==> config.mk <==
export PLATFORM = ihp-sg13g2
export DESIGN_NAME = fifo_push_arbiter
export DESIGN_NICKNAME = d
export VERILOG_FILES = /design/src/rtl/fifo_push_arbiter.sv
export SDC_FILE = /design/constraint.sdc
export NUM_CORES = 1
export LEC_CHECK = 0
export ABC_AREA = 1
export BUFFER_PORTS_ARGS = -buffer_cell sg13g2_buf_2
export CORE_UTILIZATION = 41
export DETAILED_ROUTE_END_ITERATION = 8
export PLACE_DENSITY = 0.74
export SLEW_MARGIN = 20
export SYNTH_ARGS = -nofsm -noshare
export SYNTH_HDL_FRONTEND = slang
export SYNTH_SLANG_ARGS = --single-unit
==> constraint.sdc <==
create_clock -name clk -period 1.1 [get_ports clk]
set_input_delay 0.055 -clock clk [delete_from_list [all_inputs] [get_ports clk]]
set_output_delay 0.055 -clock clk [all_outputs]
set_load 0.05 [all_outputs]
==> src/rtl/fifo_push_arbiter.sv <==
// fifo_push_arbiter
// Round-robin arbiter that lets NREQ producers share the single write port of
// a FIFO. Grants are combinational and gated by fifo_full; at most one push
// per cycle.
//
// Optional feature: define ARB_BURST_EN to compile in the IDLE/HOLD burst
// state machine. Then one grant covers up to BURST_LEN consecutive pushes by
// the same owner. Without the macro, every push rotates the pointer and busy
// is tied to 0.
//
// Handshake: requester i holds req[i] and its data stable until it sees
// gnt[i]=1. Its data is consumed on any clk edge where gnt[i]=1. gnt is
// one-hot or zero. fifo_push equals |gnt.
module fifo_push_arbiter #(
    parameter int WIDTH     = 8,
    parameter int DEPTH     = 4,
    parameter int NREQ      = 4,
    parameter int BURST_LEN = 2,
    parameter int IW        = (NREQ > 1) ? $clog2(NREQ) : 1
) (
    input  logic                    clk,
    input  logic                    rst,
    input  logic [NREQ-1:0]         req,
    input  logic [NREQ*WIDTH-1:0]   req_data,
    input  logic                    fifo_full,
    output logic [NREQ-1:0]         gnt,
    output logic                    fifo_push,
    output logic [WIDTH-1:0]        fifo_data_in,
    output logic [IW-1:0]           owner,
    output logic                    busy
);

    // Elaboration-time sanity check of the configuration.
    if (NREQ < 2 || NREQ > 16 || BURST_LEN < 1 || DEPTH < 1) begin : g_param_check
        $error("fifo_push_arbiter: illegal parameter set");
    end

    // Increment modulo NREQ. This also works when NREQ is not a power of two.
    function automatic logic [IW-1:0] next_idx(input logic [IW-1:0] idx);
        if (idx == IW'(NREQ - 1)) begin
            return '0;
        end
        return idx + 1'b1;
    endfunction

    logic [IW-1:0] rr_ptr_q, rr_ptr_d;
    logic [IW-1:0] owner_q, owner_d;
    logic [IW-1:0] scan_start;
    logic [IW-1:0] scan_idx;
    logic          scan_hit;
    logic [IW-1:0] win_idx;
    logic          grant_any;

`ifdef ARB_BURST_EN
    localparam int CW = $clog2(BURST_LEN + 1);
    localparam logic [0:0] ST_IDLE = 1'b0;
    localparam logic [0:0] ST_HOLD = 1'b1;

    logic [0:0]    state_q, state_d;
    logic [CW-1:0] burst_cnt_q, burst_cnt_d;
    logic [CW-1:0] burst_cnt_inc;
    logic          busy_q, busy_d;
    logic          in_hold;
    logic          hold_cont;

    assign in_hold       = (state_q == ST_HOLD);
    assign hold_cont     = in_hold && req[owner_q];
    assign burst_cnt_inc = burst_cnt_q + 1'b1;
    // When the owner drops its request, the hold ends and the scan resumes after it.
    assign scan_start    = in_hold ? next_idx(owner_q) : rr_ptr_q;
`else
    assign scan_start    = rr_ptr_q;
`endif

    // Round-robin scan: first set req bit from scan_start upward, with wrap.
    always_comb begin
        int j;
        logic [IW-1:0] idx;
        scan_hit = 1'b0;
        scan_idx = '0;
        j        = 0;
        idx      = '0;
        for (int k = 0; k < NREQ; k++) begin
            j = int'(scan_start) + k;
            if (j >= NREQ) begin
                j = j - NREQ;
            end
            idx = IW'(j);
            if (!scan_hit && req[idx]) begin
                scan_hit = 1'b1;
                scan_idx = idx;
            end
        end
    end

    // Winner selection: nothing during reset or while the FIFO is full.
    always_comb begin
        grant_any = 1'b0;
        win_idx   = '0;
        if (!rst && !fifo_full) begin
`ifdef ARB_BURST_EN
            if (hold_cont) begin
                grant_any = 1'b1;
                win_idx   = owner_q;
            end else if (scan_hit) begin
                grant_any = 1'b1;
                win_idx   = scan_idx;
            end
`else
            if (scan_hit) begin
                grant_any = 1'b1;
                win_idx   = scan_idx;
            end
`endif
        end
    end

    // One-hot grant and data mux for the FIFO write port.
    always_comb begin
        gnt          = '0;
        fifo_data_in = '0;
        for (int i = 0; i < NREQ; i++) begin
            if (grant_any && (win_idx == IW'(i))) begin
                gnt[i]       = 1'b1;
                fifo_data_in = req_data[i*WIDTH +: WIDTH];
            end
        end
    end

    assign fifo_push = grant_any;
    assign owner     = owner_q;

`ifdef ARB_BURST_EN
    // Next-state logic for the pointer, owner and burst hold.
    always_comb begin
        rr_ptr_d    = rr_ptr_q;
        owner_d     = owner_q;
        state_d     = state_q;
        burst_cnt_d = burst_cnt_q;
        busy_d      = busy_q;
        if (grant_any) begin
            if (hold_cont) begin
                // The owner continues its burst. The burst closes when it reaches BURST_LEN.
                if (burst_cnt_inc == CW'(BURST_LEN)) begin
                    state_d     = ST_IDLE;
                    busy_d      = 1'b0;
                    burst_cnt_d = '0;
                    rr_ptr_d    = next_idx(owner_q);
                end else begin
                    burst_cnt_d = burst_cnt_inc;
                end
            end else if (BURST_LEN > 1) begin
                // A new winner opens a hold. rr_ptr stays put until the burst closes.
                owner_d     = win_idx;
                burst_cnt_d = CW'(1);
                state_d     = ST_HOLD;
                busy_d      = 1'b1;
            end else begin
                rr_ptr_d = next_idx(win_idx);
                owner_d  = win_idx;
            end
        end else if (in_hold && !fifo_full && !rst) begin
            // The owner dropped and nobody else is requesting: release the hold.
            state_d     = ST_IDLE;
            busy_d      = 1'b0;
            burst_cnt_d = '0;
            rr_ptr_d    = next_idx(owner_q);
        end
    end

    // State registers with asynchronous reset.
    always_ff @(posedge clk or posedge rst) begin
        if (rst) begin
            rr_ptr_q    <= '0;
            owner_q     <= '0;
            state_q     <= ST_IDLE;
            burst_cnt_q <= '0;
            busy_q      <= 1'b0;
        end else begin
            rr_ptr_q    <= rr_ptr_d;
            owner_q     <= owner_d;
            state_q     <= state_d;
            burst_cnt_q <= burst_cnt_d;
            busy_q      <= busy_d;
        end
    end

    assign busy = busy_q;
`else
    // Next-state logic: every push rotates the pointer past the winner.
    always_comb begin
        rr_ptr_d = rr_ptr_q;
        owner_d  = owner_q;
        if (grant_any) begin
            rr_ptr_d = next_idx(win_idx);
            owner_d  = win_idx;
        end
    end

    // Pointer and owner registers with asynchronous reset.
    always_ff @(posedge clk or posedge rst) begin
        if (rst) begin
            rr_ptr_q <= '0;
            owner_q  <= '0;
        end else begin
            rr_ptr_q <= rr_ptr_d;
            owner_q  <= owner_d;
        end
    end

    assign busy = 1'b0;
`endif

endmodule
==> run_results.csv, run 1 <==
group,metric,value,unit
cts,clock-sinks,4,
critical_path,cp_top_family,"simple AND/OR/NAND/NOR gates",
grt,grt.overflow.total,0,
power,power.switching,1.74,mW
critical_path,rrSetupSlack,-0.41,ns
grt,grtUsageTotal,7.03,%
critical_path,cp-start-kind,"flop",
critical_path,required,1.04,ns
timing,rsz0062_at_grt,"yes",
placed_design,gp_congestion,0.506,
placed_design,dpl.hpwl,3740,µm
cts,clkSlewWorstSetupHoldPaths,0.04,ns
timing,drv_fanout,0,
synth,yosysSeqAreaShare,11.9,%
job,cap_violations,0,
layout,syn2layout_area_growth,79.3,%
grt,grt_pass1_wl,7440,µm
die,initial_core_util,43.2,%
grt,grt_pass1_vias,1227,
cts,hold_buffers,0,
timing,setup_viol,17,
synth,synth_cell_types,22,
synth,synth_top_area_cell,"nand2_1",
power,worst_ir_drop_vdd,17.8,mV
critical_path,crit_path_max_fanout,7,
detailed_routing,drt-initial-drc-count,107,
cts,root_buffer,"buf_2",
power,p_clk_share,3.1,%
timing,hold_violations,0,
critical_path,worstSetupPathType,"flop to primary output",
die,ios,55,
synth,syn_nets,216,
die,std_cell_rows,16,
timing,period_needed,1.61,ns
power,p_leak,84.0,nW
grt,grt_start_max_net_pins,9,
timing,tightest_slew,0.130,ns
hold_path,hold_path.class,"primary input to async pin",
detailed_routing,drc,0,
timing,whs,0.197,ns
critical_path,worstSetupEndpointType,"primary output",
power,p_sw_share,49.6,%
detailed_routing,routed_wirelength,5420,µm
synth,syn-cell-area,1640,µm²
synth,ys_warn_count,1,
power,seqPwrFrac,10.2,%
placed_design,io_buffers,53,
status,violations,"negative setup slack",
detailed_routing,via_per_inst,5.03,
timing,period_share,146,%
power,power_density,1190,nW/µm²
synth,ys_top_cells_by_area,"nand2_1 (15%), inv_1 (14%), dfrbpq_1 (12%)",
cts,cts_tree,"done",
detailed_routing,dr.pass1.iters,4,
synth,synth.most_common_cell,"inv_1",
die,core-area,3800,µm²
timing,max_slew_margin,94.8,%
layout,nets,314,
grt,antenna_found_initial,0,
critical_path,cp_data_arrival_time,1.55,ns
power,finalPower,3.50,mW
timing,finalClockSkew,0.00224,ns
critical_path,slowest_stage,"dfrbpq_2",
cts,clk_path_buf_depth,2,
power,comb_power_share,86.7,%
critical_path,path_cells,"buf_8 -> xnor2_1 -> buf_2 -> nor2_2 -> nor2_2 -> nand2_2 -> nand3_1 -> buf_1 -> nand3_1 -> buf_4 -> nor3_1 -> nor2_1 -> nand2_2 -> buf_8",
layout,n_antenna_cell,0,
layout,finish.utilization,77.4,%
placed_design,place_area,2360,µm²
cts,cts-buffers-inserted,3,
critical_path,worst-path-buf-inv,5,
layout,finalInstanceArea,2940,µm²
die,die-area,9660,µm²
timing,slew_violations,0,
synth,syn_area_per_cell,9.28,µm²
detailed_routing,wl_per_cell,19.8,µm
cts,htree_levels,1,
cts,insertion_delay,0.15,ns
synth,yosys_register_bits,4,
timing,fmax,621,MHz
die,fp.dieW,98.3,µm
die,taps,0,
synth,synthFlopType,"dfrbpq_1",
power,p_int,1.77,mW
critical_path,cp_slowest_stage_delay,0.25,ns
synth,ys_top_cells_by_count,"inv_1 (41), nand2_1 (33), nor2_1 (26), nor3_1 (18), nor2b_1 (10)",
timing,final.setup.worst_slack,-0.510,ns
status,outcome,"finished, violations left",
detailed_routing,via_count,1377,
detailed_routing,ant_nets,0,
layout,drive_above_1_share,52.6,%
timing,setup_tns,-6.97,ns
synth,synth_top_area_share,14.6,%
synth,syn_inst,177,
die,die_y,98.3,µm
## power groups by stage
stage,registers (mW),clock network (mW),logic [mW]
global placement,0.347,0,2.08
CTS,0.355,0.108,2.65
detailed placement,0.351,0,2.10
finish,0.356,0.109,3.04
global route,0.364,0.116,3.25
floorplan,0.390,0,1.43
## sequential cells by signal (all words and copies together), names as in the netlist
name	flops
rr_ptr_q	2
owner	2
## path summary, 6_finish.rpt
check	from	endpoint	depth (start not counted)
setup reg to reg	rr_ptr_q[0]	rr_ptr_q[1]	15
max in group asynchronous	rst	rr_ptr_q[1]	2
hold reg to reg	owner[1]	owner[1]	2
setup / recovery	rr_ptr_q[0]	fifo_data_in[1]	14
hold / removal	rst	owner[0]	2
min in group clk	fifo_full	rr_ptr_q[1]	5
## layer usage
| metal | up-vias | wire length (µm) | track usage (%) |
|---|---|---|---|
| Metal1 | 725 | - | - |
| Metal2 | 610 | 3130 | 19.4 |
| Metal3 | 42 | 2000 | 9.32 |
| Metal4 | 0 | 288 | 0.830 |
| Metal5 | - | 0 | 0 |
## through the flow
stage	worst slack (ns)	cells
final	-0.510	274
after global routing	-0.625	274
after CTS	-0.439	265
after detailed placement	-0.313	255
after global placement	-0.256	255
after floorplan	-0.184	177
## placed cells by master (no fill, tap or decap), drive strengths merged
master	synthesis	final
nand4	1	1
dfrbpq	4	4
buf	7	104
tielo	1	1
a21o	1	1
xor2	1	1
nor2	33	33
nand3	7	7
o21ai	2	2
nor2b	11	11
a21oi	3	3
nand2	37	37
inv	42	42
nor3	26	26
xnor2	1	1
## cells by family after synthesis
group	Yosys count	share of synthesized area, %
flip-flops	4	11.9
XOR/XNOR	2	1.77
buffers and inverters	49	20.2
AO/OA/AOI/OAI	6	3.54
AND/OR/NAND/NOR	115	62.1
other	1	0.442
## area by class of cell
cell class,count,area (µm²)
tie cells,1,7.26
flip-flops and latches,4,198
inverters,42,247
clock buffers,4,34.5
repair buffers,100,1160
multi-input cells,123,1290
fillers,178,858
## repair_timing
action                                  CTS  global route
hold endpoints to repair                  0             0
setup buffers                             6            11
pin swaps                                19            15
endpoints found under the setup margin   17            17
resized for setup                        45            30
## worst register-to-register path, stage delays in order (launching register included)
cell and delay, ns:
dfrbpq_2 0.23, buf_8 0.10, xnor2_1 0.10, buf_2 0.10, nor2_2 0.08, nor2_2 0.05
nand2_2 0.04, nand3_1 0.12, buf_1 0.10, nand3_1 0.06, buf_4 0.13, buf_1 0.09
inv_2 0.03, nand2_2 0.04, buf_1 0.07, nand3_1 0.05
Note: power is estimated with default switching activity, not from simulation.
==> run 2, diff against run 1 <==
--- a/config.mk
+++ b/config.mk
@@ -6,11 +6,9 @@
 export NUM_CORES = 1
 export LEC_CHECK = 0
 export ABC_AREA = 1
-export BUFFER_PORTS_ARGS = -buffer_cell sg13g2_buf_2
 export CORE_UTILIZATION = 41
 export DETAILED_ROUTE_END_ITERATION = 8
-export PLACE_DENSITY = 0.74
-export SLEW_MARGIN = 20
+export DONT_BUFFER_PORTS = 1
 export SYNTH_ARGS = -nofsm -noshare
 export SYNTH_HDL_FRONTEND = slang
 export SYNTH_SLANG_ARGS = --single-unit
==> run 2 against run 1 <==
The run still ends with negative setup slack unresolved. Design area down 19%. Final cell count shrank 19%. Critical path depth fell by 1. Core utilization is 14 points lower. Die area is the same. Clock power shrank 6%. Clock-buffer cell count did not move. Fmax up 3.8%. Sequential share of layout area up 1.6 points. Sequential cell count did not move. Total power shrank 11%. Largest power group unchanged. Highest routed layer unchanged.
==> run_results.csv, run 2 (synthesized netlist as in run 1, its figures left out) <==
group,metric,value,unit
power,seqPwrFrac,13.6,%
die,die_y,98.3,µm
timing,drv_fanout,0,
cts,clk_path_buf_depth,2,
status,violations,"negative setup slack",
timing,setup_tns,-5.73,ns
timing,hold_violations,0,
status,outcome,"finished, violations left",
placed_design,dpl.hpwl,3630,µm
layout,nets,262,
placed_design,io_buffers,0,
cts,htree_levels,1,
detailed_routing,ant_nets,0,
cts,insertion_delay,0.14,ns
power,p_int,1.48,mW
detailed_routing,metal2_length,2830,µm
grt,grtUsageTotal,6.96,%
detailed_routing,routed_wirelength,4670,µm
die,std_cell_rows,16,
die,ios,55,
critical_path,crit_cells,13,
critical_path,worst-path-buf-inv,2,
power,power.switching,1.65,mW
timing,final.setup.worst_slack,-0.450,ns
critical_path,worstSetupEndpointType,"primary output",
job,cap_violations,0,
die,initial_core_util,43.2,%
timing,max_slew_margin,90.0,%
power,p_sw_share,52.8,%
placed_design,dp.cells,209,
layout,final_cell_mix,"inv_1 (37), nor3_2 (22), buf_1 (22), nand2_1 (20), nor2_2 (18)",
critical_path,worstSetupPathType,"flop to primary output",
timing,whs,0.139,ns
critical_path,cp_top_family,"simple AND/OR/NAND/NOR gates",
power,power_density,1300,nW/µm²
grt,grt_pass1_wl,7470,µm
timing,slew_violations,0,
detailed_routing,wl_metal3,1730,µm
detailed_routing,via_count,1133,
critical_path,cp_slowest_stage_delay,0.24,ns
layout,drive_above_1_share,44.1,%
die,fp.dieW,98.3,µm
die,taps,0,
layout,syn2layout_area_growth,46.0,%
detailed_routing,wl_per_cell,21.0,µm
layout,finish.utilization,63.0,%
die,die-area,9660,µm²
detailed_routing,drt-initial-drc-count,73,
layout,finalInstanceArea,2400,µm²
cts,cts-buffers-inserted,3,
critical_path,crit_path_max_fanout,8,
critical_path,required,1.04,ns
detailed_routing,via_per_inst,5.10,
cts,hold_buffers,0,
placed_design,gp_congestion,0.578,
timing,period_needed,1.55,ns
power,worst_ir_drop_vdd,23.7,mV
detailed_routing,metal4_length,113,µm
grt,grt_pass1_vias,1174,
layout,n_antenna_cell,0,
timing,period_share,141,%
detailed_routing,drc,0,
cts,clkSlewWorstSetupHoldPaths,0.03,ns
timing,rsz0062_at_grt,"yes",
power,p_clk_share,3.3,%
timing,tightest_slew,0.251,ns
cts,root_buffer,"buf_2",
critical_path,slowest_stage,"dfrbpq_2",
layout,final_cells,222,
critical_path,cp_data_arrival_time,1.50,ns
critical_path,cp-start-kind,"flop",
detailed_routing,dr.pass1.iters,4,
layout,final_common_cell,"inv_1",
grt,grt_start_max_net_pins,9,
critical_path,r2r.worst_path.cells,13,
grt,antenna_found_initial,0,
cts,clock-sinks,4,
critical_path,path_cells,"buf_8 -> nor2_1 -> nor2_1 -> nor2_1 -> nor2_2 -> nand2_2 -> nand3_1 -> nand2_2 -> nand3_1 -> buf_2 -> nor2b_1 -> nor2_2 -> nand2_2",
hold_path,hold_path.class,"primary input to async pin",
cts,cts_tree,"done",
timing,finalClockSkew,0.00571,ns
die,core-area,3800,µm²
timing,fmax,645,MHz
power,p_leak,106,nW
grt,grt.overflow.total,0,
timing,setup_viol,16,
power,comb_power_share,83.1,%
placed_design,place_area,2050,µm²
==> run 2: changes by cell type in the layout (fill, tap and decap cells not counted), moves of 2 or more <==
cell,previous run,this run
buf_2,53,15
buf_8,20,13
buf_1,28,22
nor3_1,9,4
nor3_2,17,22
nand2_1,17,20
nand2_2,20,17
inv_2,4,2
nor2b_1,7,9
nor2b_2,4,2
==> run 2: layout make-up <==
| cell class | count | area (µm²) |
|---|---|---|
| Timing Repair Buffer | 48 | 597 |
| Fill cell | 217 | 1410 |
| Multi-Input combinational cell | 123 | 1310 |
| Inverter | 42 | 249 |
| Clock buffer | 4 | 34.5 |
| Sequential cell | 4 | 200 |
| Tie cell | 1 | 7.26 |
==> run 2: what timing repair did <==
action                                  CTS  global route
pin swaps                                25            13
gates resized for setup                  41            11
gates cloned                              0             0
setup buffers                            14             7
endpoints found under the setup margin   17            17
==> run 2: worst paths after layout <==
path	start	endpoint	slack [ns]
min	rst	rr_ptr_q[1]	0.14
min in group clk	fifo_full	rr_ptr_q[1]	0.25
max reg2reg	rr_ptr_q[0]	rr_ptr_q[1]	-0.31
min reg2reg	rr_ptr_q[1]	rr_ptr_q[1]	0.44
max in group asynchronous	rst	owner[0]	0.93
max	rr_ptr_q[0]	fifo_data_in[6]	-0.45
==> run 2: metrics by stage <==
| step | total power, mW | setup WS (ns) |
|---|---|---|
| 5_1_grt | 3.36 | -0.610 |
| 4_1_cts | 2.99 | -0.403 |
| 3_5_place_dp | 2.60 | -0.283 |
| 6_report | 3.12 | -0.450 |
| 3_3_place_gp | 2.55 | -0.227 |
| 2_1_floorplan | 1.82 | -0.184 |
==> run 2: power by group through the flow <==
stage	Clock (mW)	Combinational, mW	Sequential [mW]
after floorplan	0	1.43	0.390
after global placement	0	2.14	0.408
after detailed placement	0	2.18	0.413
after CTS	0.105	2.46	0.424
after global routing	0.117	2.80	0.439
final	0.103	2.60	0.425
==> run 2: per-layer routing <==
| layer | vias up | GRT usage, % | part of all wire [%] |
|---|---|---|---|
| Metal1 | 615 | - | - |
| Metal2 | 494 | 20.1 | 61 |
| Metal3 | 24 | 9.21 | 37 |
| Metal4 | 0 | 0 | 2.4 |
| Metal5 | - | 0 | 0 |
==> run 3, diff against run 2 <==
--- a/config.mk
+++ b/config.mk
@@ -9,6 +9,8 @@
 export CORE_UTILIZATION = 41
 export DETAILED_ROUTE_END_ITERATION = 8
 export DONT_BUFFER_PORTS = 1
+export GPL_ROUTABILITY_DRIVEN = 0
+export SETUP_SLACK_MARGIN = 0.02
 export SYNTH_ARGS = -nofsm -noshare
 export SYNTH_HDL_FRONTEND = slang
 export SYNTH_SLANG_ARGS = --single-unit
==> run 3 against run 2 <==
The run still ends with negative setup slack unresolved. Register-to-register slack lost 0.08 ns. Wire length up 8.0%. First-iteration DRC count up 34%. Die area stayed put. Final cell count stayed put. Clock skew rose by 0.0041 ns. Clock-buffer cell count did not move. Sequential share of layout area down 0.32 points. Design area increased by 4.0%. Worst hold slack improved by 0.0014 ns. Via count up 5.9%. Fmax shrank 2.2%.
==> run_results.csv, run 3 (synthesized netlist as in run 1, its figures left out) <==
group,metric,value,unit
grt,grt_start_max_net_pins,9,
power,p_leak,107,nW
detailed_routing,dr.pass1.iters,4,
layout,final_common_cell,"inv_1",
power,comb_power_share,83.5,%
layout,syn2layout_area_growth,51.8,%
cts,cts-buffers-inserted,3,
detailed_routing,via_count,1200,
timing,period_needed,1.59,ns
timing,setup_viol,17,
die,taps,0,
grt,antenna_found_initial,0,
power,p_sw_share,53.0,%
timing,max_slew_margin,90.3,%
detailed_routing,metal4_length,308,µm
critical_path,worstSetupEndpointType,"primary output",
die,die_y,98.3,µm
detailed_routing,routed_wirelength,5040,µm
status,outcome,"finished, violations left",
cts,clk_path_buf_depth,2,
layout,nets,262,
timing,finalClockSkew,0.00982,ns
critical_path,cp_data_arrival_time,1.53,ns
power,power_density,1270,nW/µm²
placed_design,dpl.hpwl,3760,µm
critical_path,worstSetupPathType,"flop to primary output",
layout,final_cells,222,
power,worst_ir_drop_vdd,11.0,mV
detailed_routing,via_per_inst,5.41,
critical_path,cp-start-kind,"flop",
grt,grt_pass1_wl,7180,µm
timing,tightest_slew,0.242,ns
grt,grtUsageTotal,6.65,%
die,std_cell_rows,16,
timing,fmax,631,MHz
power,seqPwrFrac,13.2,%
status,violations,"negative setup slack",
detailed_routing,wl_per_cell,22.7,µm
critical_path,path_cells,"buf_2 -> nor2_2 -> inv_1 -> nand2_1 -> nand2_1 -> nor2_2 -> nand2_2 -> nand3_1 -> nand2_2 -> nand3_1 -> buf_2 -> nor2b_1 -> nor2_1 -> nand2_2",
layout,finalInstanceArea,2490,µm²
critical_path,crit_path_max_fanout,6,
hold_path,hold_path.class,"primary input to async pin",
detailed_routing,drt-initial-drc-count,98,
timing,drv_fanout,0,
critical_path,required,1.04,ns
critical_path,cp_top_family,"simple AND/OR/NAND/NOR gates",
cts,cts_tree,"done",
cts,root_buffer,"buf_2",
critical_path,setup.worst_path.start,"rr_ptr_q[0]",
critical_path,cpMostUsedCell,"nand2_2",
die,fp.dieW,98.3,µm
placed_design,dp_slack,-0.280,ns
die,core-area,3800,µm²
layout,drive_above_1_share,53.2,%
cts,htree_levels,1,
detailed_routing,drc,0,
layout,final_cell_mix,"inv_1 (37), nor2_2 (27), nor3_2 (24), nand2_1 (20), buf_1 (20)",
die,ios,55,
timing,period_share,144,%
detailed_routing,metal2_length,2870,µm
cts,clock-sinks,4,
grt,grt_pass1_vias,1117,
timing,slew_violations,0,
detailed_routing,ant_nets,0,
timing,setup_tns,-6.45,ns
die,initial_core_util,43.2,%
cts,insertion_delay,0.14,ns
job,cap_violations,0,
critical_path,r2r_start,"rr_ptr_q[0]",
critical_path,cp_slowest_stage_delay,0.23,ns
critical_path,slowest_stage,"dfrbpq_2",
placed_design,dp.cells,207,
layout,n_antenna_cell,0,
power,p_int,1.49,mW
placed_design,io_buffers,0,
power,p_clk_share,3.3,%
detailed_routing,wl_metal3,1870,µm
grt,grt.overflow.total,0,
die,die-area,9660,µm²
cts,clkSlewWorstSetupHoldPaths,0.04,ns
power,power.switching,1.68,mW
timing,whs,0.140,ns
timing,rsz0062_at_grt,"yes",
timing,final.setup.worst_slack,-0.486,ns
timing,hold_violations,0,
placed_design,place_area,2000,µm²
critical_path,worst-path-buf-inv,3,
==> run 3: cell types whose count changed in the layout (fill, tap and decap cells not counted), moves of 6 or more <==
cell     previous run  this run
nor2_1             15         6
nor2_2             18        27
nor2b_2             2         8
nor2b_1             9         3
==> run 3: what timing repair did <==
action | 4_1_cts | 5_1_grt
setup buffers | 3 | 9
pin swaps | 6 | 27
resized for setup | 22 | 53
hold buffers | 0 | 0
setup endpoints to repair | 17 | 17
==> run 3: routing by layer <==
metal / track usage [%] / share of wire (%)
Metal2: 19.3 / 57
Metal3: 8.70 / 37
Metal4: 0 / 6.1
Metal5: 0 / 0
==> run 3: worst paths after layout <==
kind                                   end  slack (ns)  depth (start not counted)
setup / recovery           fifo_data_in[4]       -0.49                         14
hold / removal                 rr_ptr_q[1]        0.14                          1
setup reg to reg               rr_ptr_q[1]       -0.39                         15
hold reg to reg                rr_ptr_q[1]        0.39                          2
max in group asynchronous         owner[0]        0.93                          1
min in group clk                  owner[1]        0.30                          5
==> run 3: power groups by stage <==
| stage | registers [mW] | clock network (mW) | logic (mW) |
|---|---|---|---|
| 5_1_grt | 0.427 | 0.118 | 2.84 |
| 4_1_cts | 0.412 | 0.105 | 2.27 |
| 3_5_place_dp | 0.407 | 0 | 2.08 |
| 2_1_floorplan | 0.390 | 0 | 1.43 |
| 6_report | 0.420 | 0.105 | 2.65 |
| 3_3_place_gp | 0.408 | 0 | 2.04 |
==> run 3: per-stage QoR <==
step	power (mW)	util, %
floorplan	1.82	-
global placement	2.45	52.5
detailed placement	2.49	52.5
CTS	2.79	56.7
global route	3.38	65.6
finish	3.18	65.6
==> run 3: final cells by class <==
cell class / instances / area [µm²]
timing repair buffer: 48 / 601
multi-input combinational: 123 / 1380
tie: 1 / 7.26
inverter: 42 / 267
clock buffer: 4 / 34.5
fill: 191 / 1310
sequential: 4 / 200
